File: src/rtl/branch_update_queue.sv
// ---------------------------------------------------------------------------
// branch_update_queue
//
// In-order tracker for branches that ifetch has predicted but that have not
// resolved yet. ifetch allocates one entry per predicted branch and gets the
// tail index back as a tag. Execution resolves entries out of order by tag.
// Entries retire strictly in allocation order, at most one per cycle. Each
// retire trains the predictor (update/update_pc/update_result). A retire whose
// actual direction differs from the prediction also raises flush/flush_pc and
// empties the whole queue.
//
// Optional feature: define BRANCH_STAT_EN to add the saturating retire and
// mispredict counters stat_total / stat_miss.
//
// Ports:
//   clk            clock, rising edge
//   rst            asynchronous active-low reset
//   rdy            global ready; low pauses all state changes
//   alloc_valid    ifetch allocates an entry this cycle
//   alloc_pc       pc of the predicted branch
//   alloc_pred     predicted direction (1 = taken)
//   alloc_ready    an entry is free (count < QUEUE_SIZE)
//   alloc_tag      tag handed to an allocation this cycle (tail index)
//   resolve_valid  execution result valid
//   resolve_tag    entry being resolved
//   resolve_taken  actual direction
//   resolve_target actual taken target
//   update         one-cycle predictor training pulse
//   update_pc      pc of the retired branch
//   update_result  actual direction of the retired branch
//   flush          one-cycle misprediction pulse
//   flush_pc       correct next pc after a misprediction
//   count          occupied entries
//   stat_total     (BRANCH_STAT_EN) retired branches, saturating
//   stat_miss      (BRANCH_STAT_EN) mispredicted retires, saturating
// ---------------------------------------------------------------------------
module branch_update_queue #(
  parameter int QUEUE_WIDTH = 3,
  parameter int QUEUE_SIZE  = 1 << QUEUE_WIDTH
) (
  input  logic                   clk,
  input  logic                   rst,
  input  logic                   rdy,
  input  logic                   alloc_valid,
  input  logic [31:0]            alloc_pc,
  input  logic                   alloc_pred,
  output logic                   alloc_ready,
  output logic [QUEUE_WIDTH-1:0] alloc_tag,
  input  logic                   resolve_valid,
  input  logic [QUEUE_WIDTH-1:0] resolve_tag,
  input  logic                   resolve_taken,
  input  logic [31:0]            resolve_target,
  output logic                   update,
  output logic [31:0]            update_pc,
  output logic                   update_result,
  output logic                   flush,
  output logic [31:0]            flush_pc,
  output logic [QUEUE_WIDTH:0]   count
`ifdef BRANCH_STAT_EN
  ,
  output logic [31:0]            stat_total,
  output logic [31:0]            stat_miss
`endif
);

  // Control state (reset)
  logic [QUEUE_SIZE-1:0]  valid_q, valid_d;
  logic [QUEUE_SIZE-1:0]  resolved_q, resolved_d;
  logic [QUEUE_WIDTH-1:0] head_q, head_d;
  logic [QUEUE_WIDTH-1:0] tail_q, tail_d;
  logic [QUEUE_WIDTH:0]   count_q, count_d;
  logic                   update_q, update_d;
  logic [31:0]            update_pc_q, update_pc_d;
  logic                   update_result_q, update_result_d;
  logic                   flush_q, flush_d;
  logic [31:0]            flush_pc_q, flush_pc_d;

  // Entry payload (no reset; only meaningful while the valid bit is set)
  logic [31:0]            pc_q [QUEUE_SIZE];
  logic [31:0]            pc_d [QUEUE_SIZE];
  logic [31:0]            target_q [QUEUE_SIZE];
  logic [31:0]            target_d [QUEUE_SIZE];
  logic [QUEUE_SIZE-1:0]  pred_q, pred_d;
  logic [QUEUE_SIZE-1:0]  taken_q, taken_d;

  logic do_alloc;
  logic do_resolve;
  logic do_retire;
  logic mispredict;

`ifdef BRANCH_STAT_EN
  logic [31:0] stat_total_q, stat_total_d;
  logic [31:0] stat_miss_q, stat_miss_d;
`endif

  // Full/empty come from count, never from head/tail compare, since the
  // pointers are equal both when empty and when full.
  assign alloc_ready = (count_q < (QUEUE_WIDTH+1)'(QUEUE_SIZE));
  assign alloc_tag   = tail_q;

  assign do_alloc   = rdy & alloc_valid & alloc_ready;
  assign do_resolve = rdy & resolve_valid & valid_q[resolve_tag] & ~resolved_q[resolve_tag];
  assign do_retire  = rdy & valid_q[head_q] & resolved_q[head_q];
  assign mispredict = taken_q[head_q] ^ pred_q[head_q];

  always_comb begin
    valid_d         = valid_q;
    resolved_d      = resolved_q;
    head_d          = head_q;
    tail_d          = tail_q;
    count_d         = count_q;
    pc_d            = pc_q;
    target_d        = target_q;
    pred_d          = pred_q;
    taken_d         = taken_q;
    update_d        = 1'b0;
    update_pc_d     = update_pc_q;
    update_result_d = update_result_q;
    flush_d         = 1'b0;
    flush_pc_d      = flush_pc_q;

    if (do_resolve) begin
      resolved_d[resolve_tag] = 1'b1;
      taken_d[resolve_tag]    = resolve_taken;
      target_d[resolve_tag]   = resolve_target;
    end

    // The tail slot is always free when alloc_ready is high, so it can never
    // collide with the resolved or retired slot on the same edge.
    if (do_alloc) begin
      valid_d[tail_q]    = 1'b1;
      resolved_d[tail_q] = 1'b0;
      pc_d[tail_q]       = alloc_pc;
      pred_d[tail_q]     = alloc_pred;
      tail_d             = tail_q + QUEUE_WIDTH'(1);
    end

    if (do_retire) begin
      valid_d[head_q]    = 1'b0;
      resolved_d[head_q] = 1'b0;
      head_d             = head_q + QUEUE_WIDTH'(1);
      update_d           = 1'b1;
      update_pc_d        = pc_q[head_q];
      update_result_d    = taken_q[head_q];
    end

    case ({do_alloc, do_retire})
      2'b10:   count_d = count_q + (QUEUE_WIDTH+1)'(1);
      2'b01:   count_d = count_q - (QUEUE_WIDTH+1)'(1);
      default: count_d = count_q;
    endcase

    // A mispredict discards everything younger than the retiring branch,
    // including whatever was allocated or resolved on this same edge.
    if (do_retire && mispredict) begin
      valid_d    = '0;
      resolved_d = '0;
      head_d     = '0;
      tail_d     = '0;
      count_d    = '0;
      flush_d    = 1'b1;
      flush_pc_d = taken_q[head_q] ? target_q[head_q] : (pc_q[head_q] + 32'd4);
    end
  end

`ifdef BRANCH_STAT_EN
  always_comb begin
    stat_total_d = stat_total_q;
    stat_miss_d  = stat_miss_q;
    if (do_retire && (stat_total_q != 32'hFFFF_FFFF)) begin
      stat_total_d = stat_total_q + 32'd1;
    end
    if (do_retire && mispredict && (stat_miss_q != 32'hFFFF_FFFF)) begin
      stat_miss_d = stat_miss_q + 32'd1;
    end
  end

  always_ff @(posedge clk or negedge rst) begin
    if (!rst) begin
      stat_total_q <= '0;
      stat_miss_q  <= '0;
    end else begin
      stat_total_q <= stat_total_d;
      stat_miss_q  <= stat_miss_d;
    end
  end

  assign stat_total = stat_total_q;
  assign stat_miss  = stat_miss_q;
`endif

  always_ff @(posedge clk or negedge rst) begin
    if (!rst) begin
      valid_q         <= '0;
      resolved_q      <= '0;
      head_q          <= '0;
      tail_q          <= '0;
      count_q         <= '0;
      update_q        <= 1'b0;
      update_pc_q     <= '0;
      update_result_q <= 1'b0;
      flush_q         <= 1'b0;
      flush_pc_q      <= '0;
    end else begin
      valid_q         <= valid_d;
      resolved_q      <= resolved_d;
      head_q          <= head_d;
      tail_q          <= tail_d;
      count_q         <= count_d;
      update_q        <= update_d;
      update_pc_q     <= update_pc_d;
      update_result_q <= update_result_d;
      flush_q         <= flush_d;
      flush_pc_q      <= flush_pc_d;
    end
  end

  always_ff @(posedge clk) begin
    pc_q     <= pc_d;
    target_q <= target_d;
    pred_q   <= pred_d;
    taken_q  <= taken_d;
  end

  assign update        = update_q;
  assign update_pc     = update_pc_q;
  assign update_result = update_result_q;
  assign flush         = flush_q;
  assign flush_pc      = flush_pc_q;
  assign count         = count_q;

endmodule

File: config.mk
export PLATFORM = ihp-sg13g2
export DESIGN_NAME = branch_update_queue
export DESIGN_NICKNAME = d
export VERILOG_FILES = /design/src/rtl/branch_update_queue.sv
export SDC_FILE = /design/constraint.sdc
export NUM_CORES = 1
export LEC_CHECK = 0
export ABC_AREA = 1
export BUFFER_PORTS_ARGS = -buffer_cell sg13g2_buf_2
export CAP_MARGIN = 20
export CORE_AREA = 24 24 318 321
export CTS_CLUSTER_DIAMETER = 100
export DETAILED_ROUTE_END_ITERATION = 16
export DIE_AREA = 0 0 342 345
export PLACE_DENSITY = 0.84
export SYNTH_ARGS = -nofsm -noshare
export SYNTH_HDL_FRONTEND = slang
export SYNTH_SLANG_ARGS = --single-unit
File: constraint.sdc
create_clock -name clk -period 3.05 [get_ports clk]
set_input_delay 0.4575 -clock clk [delete_from_list [all_inputs] [get_ports clk]]
set_output_delay 0.4575 -clock clk [all_outputs]
set_load 0.1 [all_outputs]
==> results of run 1 <==
## cell families after synthesis
| logic type | Yosys count | synth area share, % |
|---|---|---|
| and+or+nand+nor | 996 | 15.3 |
| DFF | 621 | 59.4 |
| AOI/OAI and AO/OA | 931 | 17.5 |
| buffers and inverters | 423 | 5.90 |
| xor gates and xnor gates | 11 | 0.312 |
| other | 1 | 0.0142 |
| muxes | 44 | 1.56 |
## area by class of cell
type | count | area (um2)
inverter | 180 | 1040
timing repair buffer | 502 | 3970
multi-input combinational | 1982 | 17800
tie | 528 | 3830
fill | 3709 | 24000
sequential | 621 | 30400
clock buffer | 98 | 4420
## metrics by stage
step	hold slack [ps]	TNS (ps)	power, mW	utilization (%)
after floorplan	266	0	21.6	-
after global placement	275	0	24.0	66.7
after detailed placement	279	0	24.3	66.7
after CTS	252	0	31.3	71.9
after global routing	248	-12.4	32.6	71.9
final	286	0	31.5	71.9
## critical path, cell delays in order (launching register included)
cell,delay [ps]
dfrbpq_1,290
nand2_2,210
nor2_2,210
inv_4,110
nor2_1,90
nor2_1,50
nand2_1,60
nor2_1,80
nor3_2,140
nand4_1,160
nor3_2,190
nand4_1,140
buf_1,210
nor3_2,140
nand4_1,130
buf_2,110
nor3_2,140
xor2_1,110
o21ai_1,120
nand2_1,60
## cell usage after synthesis, types with 3 or more instances
cell      count  area (um2)
a21o_1       10         127
buf_1       214        1550
mux2_1       44         798
buf_8         7         165
nor3_1       29         263
nor2_2        8        87.1
nand2b_1     32         290
and4_1        3        43.5
nor2_1      148        1070
nor4_1       15         163
dfrbpq_1    621       30400
o21ai_1     587        5330
nand3_1      53         481
a22oi_1     164        1780
or2_1         3        27.2
nor2b_1      24         218
inv_1       173         942
inv_8         4        72.6
nand2_1     627        4550
buf_2        16         145
and2_1        4        36.3
nand4_1      28         305
nand2_2       8        87.1
a221oi_1     37         537
xor2_1        4        58.1
buf_4         5        72.6
a21oi_1     131        1190
nor3_2        5        81.6
xnor2_1       7         102
## sequential cells by signal (all words and copies together) (netlist names)
name / count
flush_pc: 32
pred_q: 8
valid_q: 8
resolved_q: 8
taken_q: 8
count: 4
update_pc: 32
update: 1
pc_q: 256
target_q: 256
head_q: 3
flush: 1
update_result: 1
alloc_tag: 3
## power groups by stage
stage	clock [mW]	sequential, mW	combinational, mW
final	7.04	16.4	8.06
after global routing	7.29	16.6	8.71
after CTS	7.02	16.4	7.92
after detailed placement	0	16.5	7.83
after global placement	0	16.4	7.61
after floorplan	0	17.3	4.31
## worst max-delay path by stage
stage	from	end	slack (ps)
6_report	head_q[0]	flush_pc[30]	170
2_1_floorplan	head_q[1]	flush_pc[29]	850
3_3_place_gp	head_q[0]	flush_pc[29]	290
5_1_grt	head_q[0]	flush_pc[30]	-10
3_5_place_dp	head_q[0]	flush_pc[29]	220
4_1_cts	head_q[0]	flush_pc[29]	200
## layer usage
metal   vias up  GRT usage, %  routed length, um
Metal1    12000             -                  -
Metal2    11500          31.1              57300
Metal3     1118          19.9              50600
Metal4       29         0.576               7640
Metal5        -        0.0173                194
## what timing repair did
action	4_1_cts	5_1_grt
hold buffers	0	0
setup buffers	0	1
setup endpoints to repair	0	6
resized for setup	0	3
==> run_results.csv, run 1 <==
group,metric,value,unit
clock_tree,clkLatencyLatePin,340,ps
grt,grtUsageTotal,12.6,%
sta,layout_setup_ws,169,ps
setup_path,critPathKind,"register to register",
grt,grt_pass1_wl,173,mm
setup_path,worstPathRequired,3260,ps
routing,via_per_inst,6.31,
worst_hold_path,hold_class,"register to register",
grt,grt_max_degree,17,
worst_hold_path,hp-start,"target_q[187]",
sta,fin_worst_skew,7.91,ps
placement,post-place-ws,224,ps
finish,instances_no_fill,3911,
sta,setup_viol,0,
setup_path,r2r_slack,170,ps
floorplanning,initial_utilization,59.9,%
synthesis,yosys_most_used_dff,"dfrbpq_1",
power_and_ir_drop,peakVddDrop,18700,uV
floorplanning,ios,149,
finish,fin_nets,3984,
power_and_ir_drop,seqPwrFrac,52.1,%
synthesis,syn_inst,3027,
sta,tightest_slew,518,ps
routing,drtIter0Drc,1961,
routing,num_vias,24700,
power_and_ir_drop,sw_frac_of_total,29.4,%
floorplanning,fp.dieArea,118000,um2
sta,fmax,0.347,GHz
power_and_ir_drop,p_comb_share,25.6,%
sta,fin_crit,2880,ps
finish,drive_gt1_share,7.77,%
status,outcome,"complete, but fails checks",
setup_path,r2r-end,"flush_pc[30]",
routing,drt_wl_total,116,mm
sta,period_share,94.5,%
routing,final_antenna_net_count,0,
routing,drc,0,
finish,num_antenna_cells,0,
synthesis,avgSynthCellArea,16.9,um2
synthesis,ys_types,39,
synthesis,ys_seq_area_share,59.4,%
floorplanning,rows,77,
floorplanning,die_w,342,um
status,violations,"max-fanout violations",
placement,dp_cells,3812,
placement,hpwl,87.4,mm
placement,dpl-instance-area,57000,um2
floorplanning,taps,0,
finish,finalInstanceArea,61500,um2
sta,drv_fanout,1,
clock_tree,cts_buffers,95,
floorplanning,coreArea,85500,um2
routing,drt_first_pass_iters,6,
sta,slew_violations,0,
worst_hold_path,whs_path_depth,2,
setup_path,worstRegToRegCells,19,
setup_path,crit_arrival,3090,ps
finish,syn_to_final_growth,20.0,%
setup_path,regToRegStartpoint,"head_q[0]",
flow_run,maxCapViolations,0,
clock_tree,cts_tree,"built",
grt,antenna_found_initial,0,
placement,place_congestion,0.520,
clock_tree,clk_path_buf_depth,3,
routing,wl_per_cell,29.6,um
synthesis,synth_warnings,1,
setup_path,critical_path.max_fanout,8,
sta,slew_headroom,79.4,%
clock_tree,cts_root_buf,"buf_16",
setup_path,critPathCaptureType,"register",
synthesis,synth-seq-cells,621,
setup_path,start_kind,"register",
clock_tree,cts_max_level,4,
power_and_ir_drop,power_density,513,nW/um2
finish,final_cell_mix,"nand2_1 (627), dfrbpq_1 (621), o21ai_1 (587)",
power_and_ir_drop,p_clk_share,22.3,%
clock_tree,clk_pin_slew_worst_paths,30,ps
finish,layout_commonest_cell,"nand2_1",
grt,gr-total-overflow,0,
power_and_ir_drop,p_int,22.3,mW
floorplanning,die_h,345,um
sta,hold_viol,0,
grt,first_global_vias,23800,
power_and_ir_drop,p_switching,9.25,mW
synthesis,netlist_area,51200,um2
power_and_ir_drop,total_leakage_power,1910,nW
placement,port_buffers,148,
worst_hold_path,hold-path-endpoint,"target_q[187]",
clock_tree,cts_sinks,621,
(Power assumes the default switching activity.)
==> run 2: changes to the inputs <==
CORE_AREA = 20 20 314 317   (was 24 24 318 321)
DIE_AREA = 0 0 334 337   (was 0 0 342 345)
MAX_ROUTING_LAYER = Metal4   (was default)
==> run 2 against run 1 <==
Effect of this change:
- the run still ends with max-fanout violations unresolved
- register-to-register slack hardly changed
- clock power hardly changed
- worst setup slack better by 11 ps
- critical path depth stayed put
- critical endpoint is now flush_pc[31]
- power hardly changed
- core utilization hardly changed
- non-clock buffer count is 1 lower
==> run_results.csv, run 2 (synthesis gave the netlist of run 1 again) <==
group,metric,value,unit
sta,slew_headroom,74.8,%
routing,drc,0,
clock_tree,clk_pin_slew_worst_paths,30,ps
grt,first_global_vias,24000,
floorplanning,ios,149,
setup_path,crit_top_cell,"buf_1",
power_and_ir_drop,peakVddDrop,19500,uV
setup_path,critPathKind,"register to register",
sta,drv_fanout,1,
setup_path,worstPathRequired,3250,ps
placement,hpwl,87.1,mm
routing,drt_wl_total,116,mm
floorplanning,die_w,334,um
power_and_ir_drop,p_comb_share,25.5,%
finish,fin_nets,3983,
setup_path,path_delay_family,"simple AND/OR/NAND/NOR gates",
sta,fmax,0.348,GHz
routing,via_per_inst,6.30,
routing,metal4_length,8.80,mm
floorplanning,initial_utilization,59.9,%
grt,grt_pass1_wl,175,mm
grt,grtUsageTotal,18.2,%
flow_run,maxCapViolations,0,
setup_path,regToRegStartpoint,"head_q[2]",
sta,tightest_slew,633,ps
placement,place_congestion,0.634,
setup_path,critical_path.max_fanout,8,
power_and_ir_drop,p_clk_share,22.3,%
setup_path,slowest_delay,280,ps
worst_hold_path,hold_class,"register to register",
routing,drt_first_pass_iters,5,
floorplanning,taps,0,
finish,biggestRegsByFlops,"pc_q x256, target_q x256",
power_and_ir_drop,totalPowerFinal,31.5,mW
grt,antenna_found_initial,0,
sta,fin_crit,2870,ps
clock_tree,clk_path_buf_depth,3,
power_and_ir_drop,seqPwrFrac,52.2,%
status,violations,"max-fanout violations",
setup_path,crit_path_start,"head_q[2]",
clock_tree,cts_setup_buffers,0,
floorplanning,die_h,337,um
status,outcome,"complete, but fails checks",
grt,grt_max_degree,17,
setup_path,critPathCaptureType,"register",
finish,num_antenna_cells,0,
routing,num_vias,24700,
sta,fin_worst_skew,9.77,ps
grt,gr-total-overflow,0,
power_and_ir_drop,power_density,513,nW/um2
sta,setup_viol,0,
routing,wl_metal3,50.3,mm
setup_path,worstPathCellList,"inv_8, nor2_2, buf_1, buf_1, buf_1, buf_2, o21ai_1, a21oi_1, nor4_1, buf_1, nor3_1, nand2_1, nor3_2, nand4_1, nor3_2, nand2_1, nand2_1, nand3_1, a21oi_1",
routing,drtIter0Drc,1706,
finish,final_cell_mix,"nand2_1 (627), dfrbpq_1 (620), o21ai_1 (587)",
setup_path,start_kind,"register",
floorplanning,fp.dieArea,113000,um2
routing,metal2Wirelength,57.1,mm
worst_hold_path,hp-start,"update_pc[31]",
clock_tree,cts_sinks,621,
sta,rsz0062_at_grt,"false",
routing,final_antenna_net_count,0,
power_and_ir_drop,total_leakage_power,1910,nW
clock_tree,cts_max_level,4,
floorplanning,rows,77,
placement,port_buffers,148,
floorplanning,coreArea,85500,um2
sta,hold_viol,0,
power_and_ir_drop,p_switching,9.25,mW
finish,layout_commonest_cell,"nand2_1",
setup_path,cp_num_buf_inv,6,
clock_tree,clkLatencyLatePin,330,ps
power_and_ir_drop,sw_frac_of_total,29.4,%
sta,period_share,94.1,%
clock_tree,cts_root_buf,"buf_16",
setup_path,crit_arrival,3070,ps
sta,fin_setup_tns,0,ps
setup_path,crit_slowest_cell,"dfrbpq_1",
routing,wl_per_cell,29.7,um
finish,drive_gt1_share,7.77,%
clock_tree,cts_tree,"built",
power_and_ir_drop,p_int,22.3,mW
sta,slew_violations,0,
finish,syn_to_final_growth,20.0,%
clock_tree,cts_buffers,95,
[run 2: cell types whose count changed in the layout (fill, tap and decap cells not counted), sizes merged]
cell / delta
inv: +2
buf: -2
[run 2: power by group through the flow]
| stage | Sequential [mW] | Clock (mW) | Combinational (mW) |
|---|---|---|---|
| after floorplan | 17.3 | 0 | 4.31 |
| after global placement | 16.4 | 0 | 7.61 |
| after detailed placement | 16.5 | 0 | 7.83 |
| after CTS | 16.4 | 7.00 | 7.92 |
| after global routing | 16.6 | 7.27 | 8.71 |
| final | 16.5 | 7.02 | 8.04 |
[run 2: path summary, 6_finish.rpt]
path / slack (ps) / cells after the start / to
setup / recovery: 180 / 19 / flush_pc[31]
hold / removal: 290 / 2 / update_pc[31]
min in group asynchronous: 420 / 1 / resolved_q[0]
max in group asynchronous: 1860 / 4 / flush_pc[5]
setup reg to reg: 180 / 19 / flush_pc[31]
hold reg to reg: 290 / 2 / update_pc[31]
[run 2: cell type report]
class / instances / area [um2]
sequential: 621 / 30400
fill: 3698 / 24000
multi-input combinational: 1982 / 17800
clock buffer: 97 / 4400
timing repair buffer: 501 / 3980
tie: 528 / 3830
inverter: 180 / 1040
clock inverter: 2 / 12.7
[run 2: per-layer routing]
layer | global-route usage [%] | share of wire, % | vias to the layer above
Metal2 | 32.8 | 49 | 11500
Metal4 | 1.00 | 7.6 | 0
Metal3 | 20.3 | 43 | 1105
Metal1 | - | - | 12000
Metal5 | - | 0 | -
[run 2: tightest hold or removal path: stages (launching register included)]
cell      delay, ps
dfrbpq_1        170
nand2_1          40
o21ai_1          40
[run 2: metrics by stage]
stage	setup WS, ps	std cells	area [um2]	hold slack (ps)	utilization, %
after floorplan	854	3554	55100	266	-
after global placement	350	3812	57000	276	66.7
after detailed placement	283	3812	57000	280	66.7
after CTS	184	3911	61500	237	71.9
after global routing	14.1	3911	61500	240	71.9
final	180	3911	61500	287	71.9
[run 2: timing repair]
item,CTS,global route
gates resized for setup,0,3
hold buffers,0,0
setup endpoints to repair,0,6
==> run 3: changes to the inputs <==
CORE_AREA = 20 20 283 351   (was 20 20 314 317)
DIE_AREA = 0 0 303 371   (was 0 0 334 337)
SKIP_CTS_REPAIR_TIMING = 1   (was default)
==> run 3 against run 2 <==
Effect of this change:
- the run still ends with max-fanout violations unresolved
- cell count about the same
- clock power about the same
- hold slack about the same
- worst setup slack lost 22 ps
- sequential cell count did not move
- combinational power fell by 2%
- power decreased by 0.29%
==> run_results.csv, run 3 (synthesis gave the netlist of run 1 again) <==
group,metric,value,unit
sta,fin_worst_skew,8.80,ps
routing,via_per_inst,6.25,
clock_tree,cts_tree,"built",
sta,slew_headroom,81.4,%
clock_tree,cts_max_level,4,
finish,instances_no_fill,3914,
finish,layout_commonest_cell,"nand2_1",
grt,gr-total-overflow,0,
finish,fin_nets,3987,
clock_tree,cts_root_buf,"buf_16",
status,outcome,"complete, but fails checks",
floorplanning,die_h,371,um
clock_tree,clk_path_buf_depth,3,
setup_path,start_kind,"register",
floorplanning,fp.dieArea,112000,um2
routing,drt_wl_total,115,mm
clock_tree,clk_pin_slew_worst_paths,20,ps
setup_path,critPathCaptureType,"register",
grt,grtUsageTotal,17.9,%
sta,slew_violations,0,
sta,tightest_slew,465,ps
sta,fin_crit,2890,ps
finish,syn_to_final_growth,20.0,%
placement,port_buffers,148,
power_and_ir_drop,total_leakage_power,1890,nW
grt,grt_max_degree,17,
routing,drtIter0Drc,1581,
sta,fmax,0.346,GHz
setup_path,crit_arrival,3100,ps
finish,fin_util,72.0,%
floorplanning,rows,86,
sta,drv_fanout,1,
floorplanning,initial_utilization,60.0,%
floorplanning,taps,0,
routing,final_antenna_net_count,0,
routing,drc,0,
floorplanning,ios,149,
floorplanning,die_w,303,um
placement,hpwl,87.0,mm
flow_run,maxCapViolations,0,
routing,wl_per_cell,29.3,um
status,violations,"max-fanout violations",
grt,grt_pass1_wl,172,mm
routing,drt_first_pass_iters,7,
placement,place_congestion,0.673,
worst_hold_path,hold_class,"register to register",
placement,dp_cells,3811,
grt,first_global_vias,23900,
clock_tree,clkLatencyLatePin,330,ps
grt,antenna_found_initial,0,
clock_tree,cts_sinks,621,
clock_tree,cts_buffers,95,
floorplanning,coreArea,85400,um2
sta,hold_viol,0,
setup_path,worstPathRequired,3250,ps
power_and_ir_drop,peakVddDrop,12900,uV
routing,num_vias,24500,
power_and_ir_drop,power_density,511,nW/um2
finish,final_cell_mix,"nand2_1 (627), dfrbpq_1 (621), o21ai_1 (587)",
finish,num_antenna_cells,0,
finish,drive_gt1_share,7.74,%
finish,biggestRegsByFlops,"pc_q x256, target_q x256",
power_and_ir_drop,totalPowerFinal,31.4,mW
setup_path,critPathKind,"register to register",
sta,setup_viol,0,
sta,period_share,94.8,%
setup_path,critical_path.max_fanout,8,
==> run 3: cell count changes in the layout (fill, tap and decap cells not counted), sizes merged <==
cell	before	now
buf	598	603
inv	182	180
==> run 3: critical path, cell delays in order, from the launching register on <==
cell      delay (ps)
dfrbpq_1         330
buf_2            170
buf_1            170
nand2_1           80
a21oi_1           90
nor2_1            50
nand3_1           60
nand2_2          100
nor3_2           120
nand4_1          220
nor3_2           220
nand4_1          170
buf_2            180
nor2_2           110
nand2_2           90
nor2_2           100
nand2_2           80
nor3_2           130
nand2b_2          70
nand2_1           40
nand3b_1         100
a21oi_2           70
==> run 3: metrics by stage <==
stage / hold WS, ps / setup WS [ps] / area (um2) / setup TNS, ps
detailed placement: 281 / 186 / 57000 / 0
global placement: 275 / 284 / 57000 / 0
floorplan: 266 / 854 / 55100 / 0
finish: 287 / 158 / 61500 / 0
CTS: 248 / 141 / 61500 / 0
global route: 261 / -11.5 / 61500 / -17.7
==> run 3: metal layers <==
layer	up-vias	global-route usage [%]	routed length (um)	share of wire (%)
Metal5	-	-	0	0
Metal4	0	0.551	7250	6.3
Metal3	1043	20.7	51400	45
Metal2	11400	31.8	56100	49
Metal1	12000	-	-	-
==> run 3: final timing paths <==
kind	startpoint	endpoint	slack, ps	depth (start not counted)
worst min-delay path	update_pc[9]	update_pc[9]	290	2
worst max register to register	head_q[0]	flush_pc[29]	160	21
min in group asynchronous	rst	head_q[0]	340	1
worst max-delay path	head_q[0]	flush_pc[29]	160	21
worst min register to register	update_pc[9]	update_pc[9]	290	2
max in group asynchronous	rst	count[2]	1900	4
==> run 3: report_power, final <==
group | switching (mW) | internal, mW
logic | 5.52 | 2.39
clock network | 2.39 | 4.64
registers | 1.23 | 15.3
total | 9.14 | 22.3
==> run 3: cell type report <==
class	instances	area, um2
sequential	621	30400
fill	3753	23900
multi-input combinational	1982	17800
clock buffer	98	4420
timing repair buffer	505	4000
tie	528	3830
inverter	180	1040
